<file path="src/rtl/regs_pkg.sv">
// Shared constants and FSM state type for the register-file dump engine.
package regs_pkg;

    localparam int NREG = 32;   // number of registers, power of two
    localparam int AW   = 5;    // index width, log2(NREG)
    localparam int DW   = 32;   // data width

    typedef enum logic [1:0] {
        IDLE = 2'd0,
        READ = 2'd1,
        SEND = 2'd2,
        FIN  = 2'd3
    } dump_state_t;

endpackage

</file>
<file path="src/rtl/regs_dump.sv">
// Debug read-out engine: walks a contiguous, wrapping range of register
// indices. For each index it reads the register file and presents
// {index, data} on a valid/ready stream. It finishes with a one-cycle done.
module regs_dump
    import regs_pkg::*;
(
    input  logic          clk,
    input  logic          rst,
    input  logic          start,
    input  logic [AW-1:0] first_idx,
    input  logic [AW-1:0] last_idx,
    output logic [AW-1:0] rd_addr,
    input  logic [DW-1:0] rd_data,
    output logic          dout_valid,
    input  logic          dout_ready,
    output logic [DW-1:0] dout_data,
    output logic [AW-1:0] dout_idx,
    output logic          busy,
    output logic          done
);

    dump_state_t   state_r;
    logic [AW-1:0] cur_idx_r;   // index being read or presented
    logic [AW-1:0] end_idx_r;   // inclusive last index of this dump

    // The read address is the current-index register itself.
    // It stays stable in every state and is 0 after reset.
    assign rd_addr = cur_idx_r;

    // Dump sequencer: one READ/SEND pair per word.
    // The index wraps by natural AW-bit overflow.
    always_ff @(posedge clk) begin
        if (rst) begin
            state_r    <= IDLE;
            cur_idx_r  <= '0;
            end_idx_r  <= '0;
            dout_valid <= 1'b0;
            dout_data  <= '0;
            dout_idx   <= '0;
            busy       <= 1'b0;
            done       <= 1'b0;
        end else begin
            case (state_r)
                IDLE: begin
                    done <= 1'b0;
                    if (start) begin
                        cur_idx_r <= first_idx;
                        end_idx_r <= last_idx;
                        busy      <= 1'b1;
                        state_r   <= READ;
                    end else begin
                        busy      <= 1'b0;
                    end
                end
                READ: begin
                    // Capture at this edge. Later register writes do not affect the word.
                    dout_data  <= rd_data;
                    dout_idx   <= cur_idx_r;
                    dout_valid <= 1'b1;
                    state_r    <= SEND;
                end
                SEND: begin
                    if (dout_valid && dout_ready) begin
                        dout_valid <= 1'b0;
                        if (cur_idx_r == end_idx_r) begin
                            done    <= 1'b1;
                            state_r <= FIN;
                        end else begin
                            cur_idx_r <= cur_idx_r + AW'(1);
                            state_r   <= READ;
                        end
                    end else begin
                        // Backpressure: hold the presented word unchanged.
                        state_r <= SEND;
                    end
                end
                FIN: begin
                    done    <= 1'b0;
                    busy    <= 1'b0;
                    state_r <= IDLE;
                end
                default: begin
                    state_r    <= IDLE;
                    dout_valid <= 1'b0;
                    busy       <= 1'b0;
                    done       <= 1'b0;
                end
            endcase
        end
    end

endmodule

</file>
<file path="config.mk">
export PLATFORM = asap7
export DESIGN_NAME = regs_dump
export DESIGN_NICKNAME = d
export VERILOG_FILES = /design/src/rtl/regs_pkg.sv /design/src/rtl/regs_dump.sv
export SDC_FILE = /design/constraint.sdc
export NUM_CORES = 1
export LEC_CHECK = 0
export ABC_CLOCK_PERIOD_IN_PS = 540
export BUFFER_PORTS_ARGS = -buffer_cell BUFx2_ASAP7_75t_R
export CAP_MARGIN = 40
export CORE_MARGIN = 1.2
export CORE_UTILIZATION = 50
export CORNER = WC
export DETAILED_ROUTE_END_ITERATION = 16
export PLACE_DENSITY = 0.77
export SLEW_MARGIN = 25
export SYNTH_ARGS = -nofsm -noshare
export SYNTH_HDL_FRONTEND = slang
export SYNTH_SLANG_ARGS = --single-unit
export TNS_END_PERCENT = 10
</file>
<file path="constraint.sdc">
# times in ps, capacitances in fF
create_clock -name clk -period 540 [get_ports clk]
set_input_delay 27 -clock clk [delete_from_list [all_inputs] [get_ports clk]]
set_output_delay 27 -clock clk [all_outputs]
set_load 1 [all_outputs]
</file>
# Word-level counts from Yosys, hierarchy flattened
# Index checks and enable logic that the tools add are counted.
[op_classes]
eq_ne = 8
addsub = 1
n_reduce_logical = 11
n_mux = 15
[ops]
columns = ["op", "count"]
rows = [
  ["$mux W5", 3],
  ["$pmux W5 S2", 1],
  ["$ne A2 B2 Y1 const B", 4],
  ["$pmux W2 S4", 1],
  ["$reduce_bool A2 Y1", 4],
  ["$mux W2", 3],
  ["$pmux W1 S2", 3],
  ["$add A5 B1 Y5 const B", 1],
  ["$eq A5 B5 Y1", 1],
  ["$eq A2 B2 Y1 const B", 2],
  ["$mux W1", 4],
  ["$reduce_and A2 Y1", 2],
  ["$reduce_and A4 Y1", 1],
  ["$reduce_and A3 Y1", 1],
  ["$eq A2 B1 Y1 const B", 1],
  ["$logic_not A2 Y1", 1],
  ["$reduce_or A2 Y1", 1],
  ["$logic_and A1 B1 Y1", 1],
]
[totals]
in_bits = 46
output_inout_bits = 45
word_cells = 43
regBits = 52

# Depth between registers and ports, before layout
# Gate-level depths: netlist of the first run.
[depth]
word_depth = 4
depth_mapped = 8
ltp_nobuf = 6

# Worst setup path before layout of the first run
# No wires, ideal clock.
[synth_timing]
kind = "reg-to-reg"
from = "reg cur_idx_r[3], in the netlist rd_addr[3]"
to = "reg cur_idx_r[0], in the netlist rd_addr[0]"
slack_ps = 114.3
synth_period_minus_slack_ps = 425.7
t_required_ps = 512.4
t_arrival_ps = 398.1
path_stages_with_launch = 8
cell_sequence = "DFFHQNx1 -> XOR2x2 -> AO221x1 -> OR4x1 -> NAND2x1 -> AO21x1 -> AO32x1 -> BUFx2"
[synth_via]
elab_chain_len = 3
[synth_rtl]
columns = ["item", "line_no", "source"]
rows = [
  ["start: declaration", "regs_dump.sv:23", "logic [AW-1:0] cur_idx_r;"],
  ["start signal: assignment", "regs_dump.sv:47", "cur_idx_r <= first_idx;"],
  ["start signal: assignment", "regs_dump.sv:69", "cur_idx_r <= cur_idx_r + AW'(1);"],
  ["$eq A5 B5 Y1", "regs_dump.sv:65", "if (cur_idx_r == end_idx_r) begin"],
  ["$ne A2 B2 Y1 (no line)", "--", ""],
  ["$reduce_and A4 Y1 (no line)", "--", ""],
]
# No other way between the ends.
# A chain may end at the register's enable or synchronous reset.

# Worst setup path in the final report of the first run
[layout_timing]
from = "reg state_r[1]"
to = "reg cur_idx_r[0], in the netlist rd_addr[0]"
[layout_via]
elab_chain_len = 3
elab_cells_between_ends = 8
classes_between = "eq/ne: 4; mux: 1; reduce/logical: 3"
[layout_rtl]
columns = ["item", "line_no", "source"]
rows = [
  ["start: declaration", "regs_dump.sv:22", "dump_state_t state_r;"],
  ["start signal: assignment", "regs_dump.sv:34", "state_r <= IDLE;"],
  ["start signal: assignment", "regs_dump.sv:50", "state_r <= READ;"],
  ["start signal: assignment", "regs_dump.sv:60", "state_r <= SEND;"],
  ["$eq A2 B2 Y1 / $logic_not A2 Y1 (equally long branches)", "regs_dump.sv:43", "case (state_r)"],
  ["$ne A2 B2 Y1 (no line) / $reduce_bool A2 Y1 (equally long branches)", "--", ""],
  ["$reduce_and A4 Y1 (no line)", "--", ""],
]
# Parallel ways exist; a longest one is shown, timed or not.

==> results of run 1 <==
cell usage in the layout (no fill, tap or decap):
master    synthesis  final
BUFx2            61    113
DFFHQNx1         52     51
INVx1            50     48
OA211x2          44     44
OR3x1            37     37
AO21x1           15     15
NAND2x1           9      9
AND2x2            5      5
INVx2             2      4
XOR2x2            3      3
AO221x1           3      3
OR4x1             3      3
OA21x2            2      2
AND3x1            2      2
OAI21x1           2      2
AO32x1            2      2
AOI221x1          2      2
NOR2x1            2      2
AND2x4            1      1
AND4x1            1      1
OR2x2             1      1
AO22x1            1      1
OAI22x1           1      1
BUFx4f            0      1
BUFx3             0      1
DFFHQNx2          0      1
metal layers:
layer  GRT usage  up-vias  part of all wire
M7             0        -                 0
M6             0        0                 0
M5        0.0325        0             0.060
M4        0.0387       49              0.12
M3         0.127      199              0.44
M2         0.158     1354              0.38
M1             -     1074                 -
critical path: cells and delay by family, from the launching register on:
family / cells / cell delay, ps
AND/OR/NAND/NOR: 3 / 183
flip-flops: 1 / 133
buffers and inverters: 1 / 39
AO/OA/AOI/OAI: 2 / 71
flip-flops by register name, indices dropped and copies added (netlist names):
signal      cells
dout_data      32
dout_idx        5
end_idx_r       5
rd_addr         5
state_r         2
busy            1
done            1
dout_valid      1
metrics by stage:
stage,setup slack [ps],std cells
floorplan,114,303
global placement,119,394
detailed placement,110,394
CTS,98.9,413
global route,79.7,417
finish,92.7,417
cells by family (layout without fill, tap and decap cells):
logic type	Yosys count	count (layout)	synth area share
AOI/OAI and AO/OA	72	72	0.226
xor gates and xnor gates	3	3	0.0132
buffers and inverters	115	167	0.194
DFF	52	52	0.417
and+or+nand+nor	61	61	0.150
report_power, final:
group	internal, W	total [W]	switching, W
sequential	0.000103	0.000107	0.00000456
clock	0.0000129	0.0000390	0.0000261
combinational	0.0000291	0.0000544	0.0000249
final timing paths:
path	from	to	slack (ps)	depth (start not counted)
setup reg to reg	state_r[1]	rd_addr[0]	93	6
hold / removal	last_idx[3]	end_idx_r[3]	8	3
hold reg to reg	done	done	90	1
setup / recovery	state_r[1]	rd_addr[0]	93	6
final cells by class:
cell class,count,area [µm²],area share
multi-input cells,136,14.2,0.338
repair buffers,107,7.81,0.186
flip-flops and latches,52,15.2,0.362
clock buffers,8,0.627,0.0150
well taps,62,1.81,0.0431
inverters,52,2.33,0.0556
==> key figures, run 1 <==
Run status
  – Status: completed

Detailed routing
  – DRT iter0 DRCs: 61
  – Routed wl M3: 310 µm
  – Post-DR vias/cell: 6.42
  – Total wire length: 712 µm
  – DR pass1 iterations: 4
  – DRT M2 WL: 269 µm
  – # DRC: 0
  – Vias: 2676
  – DR WL M4: 88 µm
  – Drt wl/cell: 1.71 µm
  – Final ANT Viol Nets: 0

Final layout
  – Utilization after layout: 0.591
  – Antenna Cells: 0
  – Ratio of cells with drive above 1 in the final layout: 0.496
  – Fillcell total: 409
  – Area Growth Syn to Fin: 15.3%
  – Nets@finish: 400
  – Final Cell Area: 41.9 µm²

Critical path
  – Crit-path max FO: 9
  – Critical path type: register to register
  – Crit-path slowest cell: DFFHQNx1
  – Crit-path cells: INVx2 -> NAND2x1 -> OR4x1 -> NAND2x1 -> AO21x1 -> AO32x1
  – Worst path max stage delay: 133 ps
  – CP arrival: 510 ps
  – Cell mode on critical path: NAND2x1
  – CP startpoint kind: register
  – WP data required: 603 ps
  – CP endpoint kind: register

Placement
  – DP Wirelength: 513 µm
  – GPL Wtd Cong: 0.579
  – DP Area: 40.2 µm²
  – Buffers on Ports: 90

STA
  – Worst Max-Slew Pin Slew: 219 ps
  – FMAX: 2.24 GHz
  – Setup_tns: 0 ps
  – Min Hold Slack: 7.74 ps
  – Min cycle time layout: 447 ps
  – Final Hold Fails: 0
  – Final setup fails: 0
  – Slew headroom: 0.317
  – Fin crit share: 0.828
  – Clock Skew: 8.58 ps
  – RSZ-0062 raised after global routing: no
  – Final Max Tran Viols: 0

Synth
  – Sequential cell area fraction in the yosys report: 0.417
  – Seq cells post-synth: 52
  – Post-synth top area cell: DFFHQNx1
  – Synth Cell Area: 36.4 µm²
  – Post-synth top cells: BUFx2 (61), DFFHQNx1 (52), INVx1 (50), OA211x2 (44), OR3x1 (37)
  – Syn_nets: 349
  – Top-count cell post-synth: BUFx2
  – Synth warnings: 1
  – Yosys cell types: 24
  – Mean Syn Cell Area: 0.120 µm²
  – Top-area cell type share of the netlist area: 0.417
  – Synth area leaders: DFFHQNx1 (42%), OA211x2 (14%), BUFx2 (12%), OR3x1 (8.9%), INVx1 (6.0%)
  – Mapped Cells: 303
  – Asr flop ratio synth: 0
  – Top_reg_cell synth: DFFHQNx1

Die
  – Effective utilization at floorplan: 0.513
  – Row count: 31
  – Die area: 119 µm²
  – Die X: 10.9 µm
  – Core region area: 71.0 µm²
  – I/O pins: 91
  – Die Span Y: 10.9 µm

Power
  – P_leak: 510 nW
  – Power Density: 4790 mW/mm²
  – Final Total Pwr: 0.000201 W
  – Peak supply drop: 0.00116 V

Global route
  – Total GRT Usage: 0.0722
  – Vias in the first global route: 2545
  – GR Overflow Total: 0
  – Largest net degree at the start of global routing: 49
  – First-pass GRT wire length: 1.15 mm

CTS
  – Worst skew pair latency: 84 ps
  – Max H-tree Level: 2
  – Setup bufs post-CTS: 0
  – Clock sink count: 52
  – Cts bufs inserted: 5
  – PostCTS Resize Cnt: 0
  – CTS clock-pin slew for the worst setup and hold paths: 67 ps
  – CTS max path bufs: 2
  – Root buf cell: BUFx2
  – Hold buffers post-CTS: 11
  – CTS tree: built

Flow run
  – Maxcap violations: 0

Min path
  – Worst hold-check path type: input pin to register
Note: power is estimated with default switching activity, not from simulation.
==> run 2: changes to the inputs <==
ABC_CLOCK_PERIOD_IN_PS = 421   (was 540)
clock period = 421 ps   (was 540 ps; I/O delays follow)
==> run 2 against run 1 <==
Clock power grew 63%. Combinational power grew 41%. Sequential power grew 28%. Clock skew grew 1.2 ps. Non-clock buffer count grew 41. Register-to-register slack lost 86 ps. Largest cell class unchanged. Via count grew 7.4%. Critical endpoint is now rd_addr[3].
==> key figures, run 2 (synthesized netlist as in run 1, its figures left out) <==
Critical path
  – CP endpoint kind: register
  – R2r setup slk: 7 ps (-86 ps)
  – CP startpoint kind: register
  – Critical path type: register to register
  – Crit-path slowest cell: DFFHQNx1
  – Reg2reg start: rd_addr[0]
  – WP data required: 485 ps (-118 ps)
  – RR Endpoint: rd_addr[3]
  – Crit-path cells: INVx2 -> AO221x1 -> OR4x1 -> NAND2x1 -> AO21x1 -> AO32x1
  – CP arrival: 479 ps (-32 ps)
  – Worst path max stage delay: 115 ps (-18 ps)
  – Crit-path max FO: 6 (-3)
  – CP Buf/Inv Count: 1 (unchanged)
  – R2R cell count: 6 (unchanged)
  – Top delay family on crit path: simple AND/OR/NAND/NOR gates

CTS
  – CTS tree: built
  – Max H-tree Level: 2 (unchanged)
  – Root buf cell: BUFx2
  – Clock sink count: 52 (unchanged)
  – Cts bufs inserted: 5 (unchanged)
  – CTS max path bufs: 2 (unchanged)
  – CTS clock-pin slew for the worst setup and hold paths: 71 ps (+3 ps)
  – Worst skew pair latency: 85 ps (+2 ps)
  – PostCTS Resize Cnt: 0 (unchanged)

Detailed routing
  – Routed wl M3: 337 µm (+8.7%)
  – DRT iter0 DRCs: 48 (-21%)
  – Post-DR vias/cell: 6.27 (-2.2%)
  – DR pass1 iterations: 4 (unchanged)
  – Vias: 2873 (+7.4%)
  – Total wire length: 770 µm (+8.1%)
  – Final ANT Viol Nets: 0 (unchanged)
  – DR WL M4: 82 µm (-6.8%)
  – Drt wl/cell: 1.68 µm (-1.5%)
  – DRT M2 WL: 304 µm (+13%)
  – # DRC: 0 (unchanged)

Min path
  – Hold Startpoint: rd_data[22]
  – Hold depth: 3 (unchanged)
  – Worst hold-check path type: input pin to register
  – Worst Hold End: dout_data[22]

Flow run
  – Maxcap violations: 0 (unchanged)

Die
  – I/O pins: 91 (unchanged)
  – Row count: 31 (unchanged)
  – Core region area: 71.0 µm² (unchanged)
  – Die X: 10.9 µm (unchanged)
  – Die Span Y: 10.9 µm (unchanged)
  – Effective utilization at floorplan: 0.513 (unchanged)
  – Die area: 119 µm² (unchanged)

STA
  – Final worst setup slack: 6.62 ps (-86.1 ps)
  – FMAX: 2.41 GHz (+7.9%)
  – Final Max Tran Viols: 0 (unchanged)
  – Slew headroom: 0.666 (+0.349)
  – Fin crit share: 0.984 (+0.156)
  – Min cycle time layout: 414 ps (-32.9 ps)
  – Clock Skew: 9.74 ps (+1.16 ps)
  – Final setup fails: 0 (unchanged)
  – Final Hold Fails: 0 (unchanged)
  – Worst Max-Slew Pin Slew: 107 ps (-112 ps)
  – RSZ-0062 raised after global routing: yes

Placement
  – DP Wirelength: 537 µm (+4.7%)
  – DP Cell Count: 401 (+1.8%)
  – DP Area: 40.8 µm² (+1.5%)
  – GPL Wtd Cong: 0.573 (-1.1%)
  – Worst slack at placement: 18.4 ps (-91.7 ps)
  – Buffers on Ports: 90 (unchanged)

Final layout
  – Most common cell after layout, fill and taps aside: BUFx2
  – Register area: 15.2 µm² (unchanged)
  – Most frequent cells in the layout: BUFx2 (151), DFFHQNx1 (51), INVx1 (48)
  – Nets@finish: 441 (+10%)
  – Final Cell Area: 45.3 µm² (+7.9%)
  – Fillcell total: 393 (-3.9%)
  – Area Growth Syn to Fin: 24.4%
  – Biggest register: dout_data
  – Finished Layout Cells: 458 (+9.8%)
  – Max reg flops: 32 (unchanged)
  – Antenna Cells: 0 (unchanged)
  – Multi-input logic area: 14.2 µm² (unchanged)
  – Ratio of cells with drive above 1 in the final layout: 0.548 (+0.0522)

Power
  – Power Density: 6140 mW/mm² (+28%)
  – P_leak: 562 nW (+10%)
  – Peak supply drop: 0.00168 V (+46%)

Global route
  – First-pass GRT wire length: 1.18 mm (+2.5%)
  – Vias in the first global route: 2574 (+1.1%)
  – Largest net degree at the start of global routing: 41 (-16%)
  – Total GRT Usage: 0.0738 (+0.00157)
  – GR Overflow Total: 0 (unchanged)

Run status
  – Status: completed
[run 2: cell types whose count changed in the layout (fill, tap and decap cells not counted)]
cell	delta
BUFx10	+2
BUFx5	+2
BUFx2	+38
BUFx3	-1
[run 2: timing repair]
item,in CTS,in global routing
setup endpoints to repair,0,3
endpoints found under the hold margin,12,27
hold buffers,19,27
setup buffers,0,3
[run 2: final cells by class]
type / instances / area share
tap: 62 / 0.0399
multi-input combinational: 136 / 0.313
clock buffer: 8 / 0.0197
timing repair buffer: 148 / 0.240
inverter: 52 / 0.0515
sequential: 52 / 0.335
[run 2: worst max-delay path by stage]
| stage | from | endpoint | cells after the start |
|---|---|---|---|
| after floorplan | rd_addr[3] | rd_addr[2] | 7 |
| after global placement | rd_addr[2] | rd_addr[0] | 6 |
| after detailed placement | rd_addr[2] | rd_addr[0] | 6 |
| after CTS | rd_addr[2] | rd_addr[3] | 6 |
| after global routing | rd_addr[0] | rd_addr[3] | 6 |
| final | rd_addr[0] | rd_addr[3] | 6 |
[run 2: report_power, final]
part | switching, W | internal, W | total [W]
Clock | 0.0000351 | 0.0000286 | 0.0000637
Sequential | 0.00000511 | 0.000132 | 0.000137
Combinational | 0.0000346 | 0.0000419 | 0.0000769
[run 2: worst reg2reg max path: stages (launching register included)]
cell      delay, ps
DFFHQNx1        115
INVx2            32
AO221x1          54
OR4x1            78
NAND2x1          46
AO21x1           34
AO32x1           35
[run 2: routing by layer]
layer / GRT usage / share of wire
M7: 0 / 0
M6: 0 / 0
M5: 0.0343 / 0.058
M4: 0.0314 / 0.11
M3: 0.128 / 0.44
M2: 0.171 / 0.39
[run 2: through the flow]
stage	hold slack [ps]	utilization	power, W	TNS (ps)
after global placement	62.6	0.575	0.000211	0
after floorplan	41.9	-	0.000201	0
after detailed placement	63.9	0.575	0.000212	0
after global routing	0.879	0.638	0.000287	-0.439
after CTS	0.429	0.607	0.000275	0
final	6.00	0.638	0.000278	0
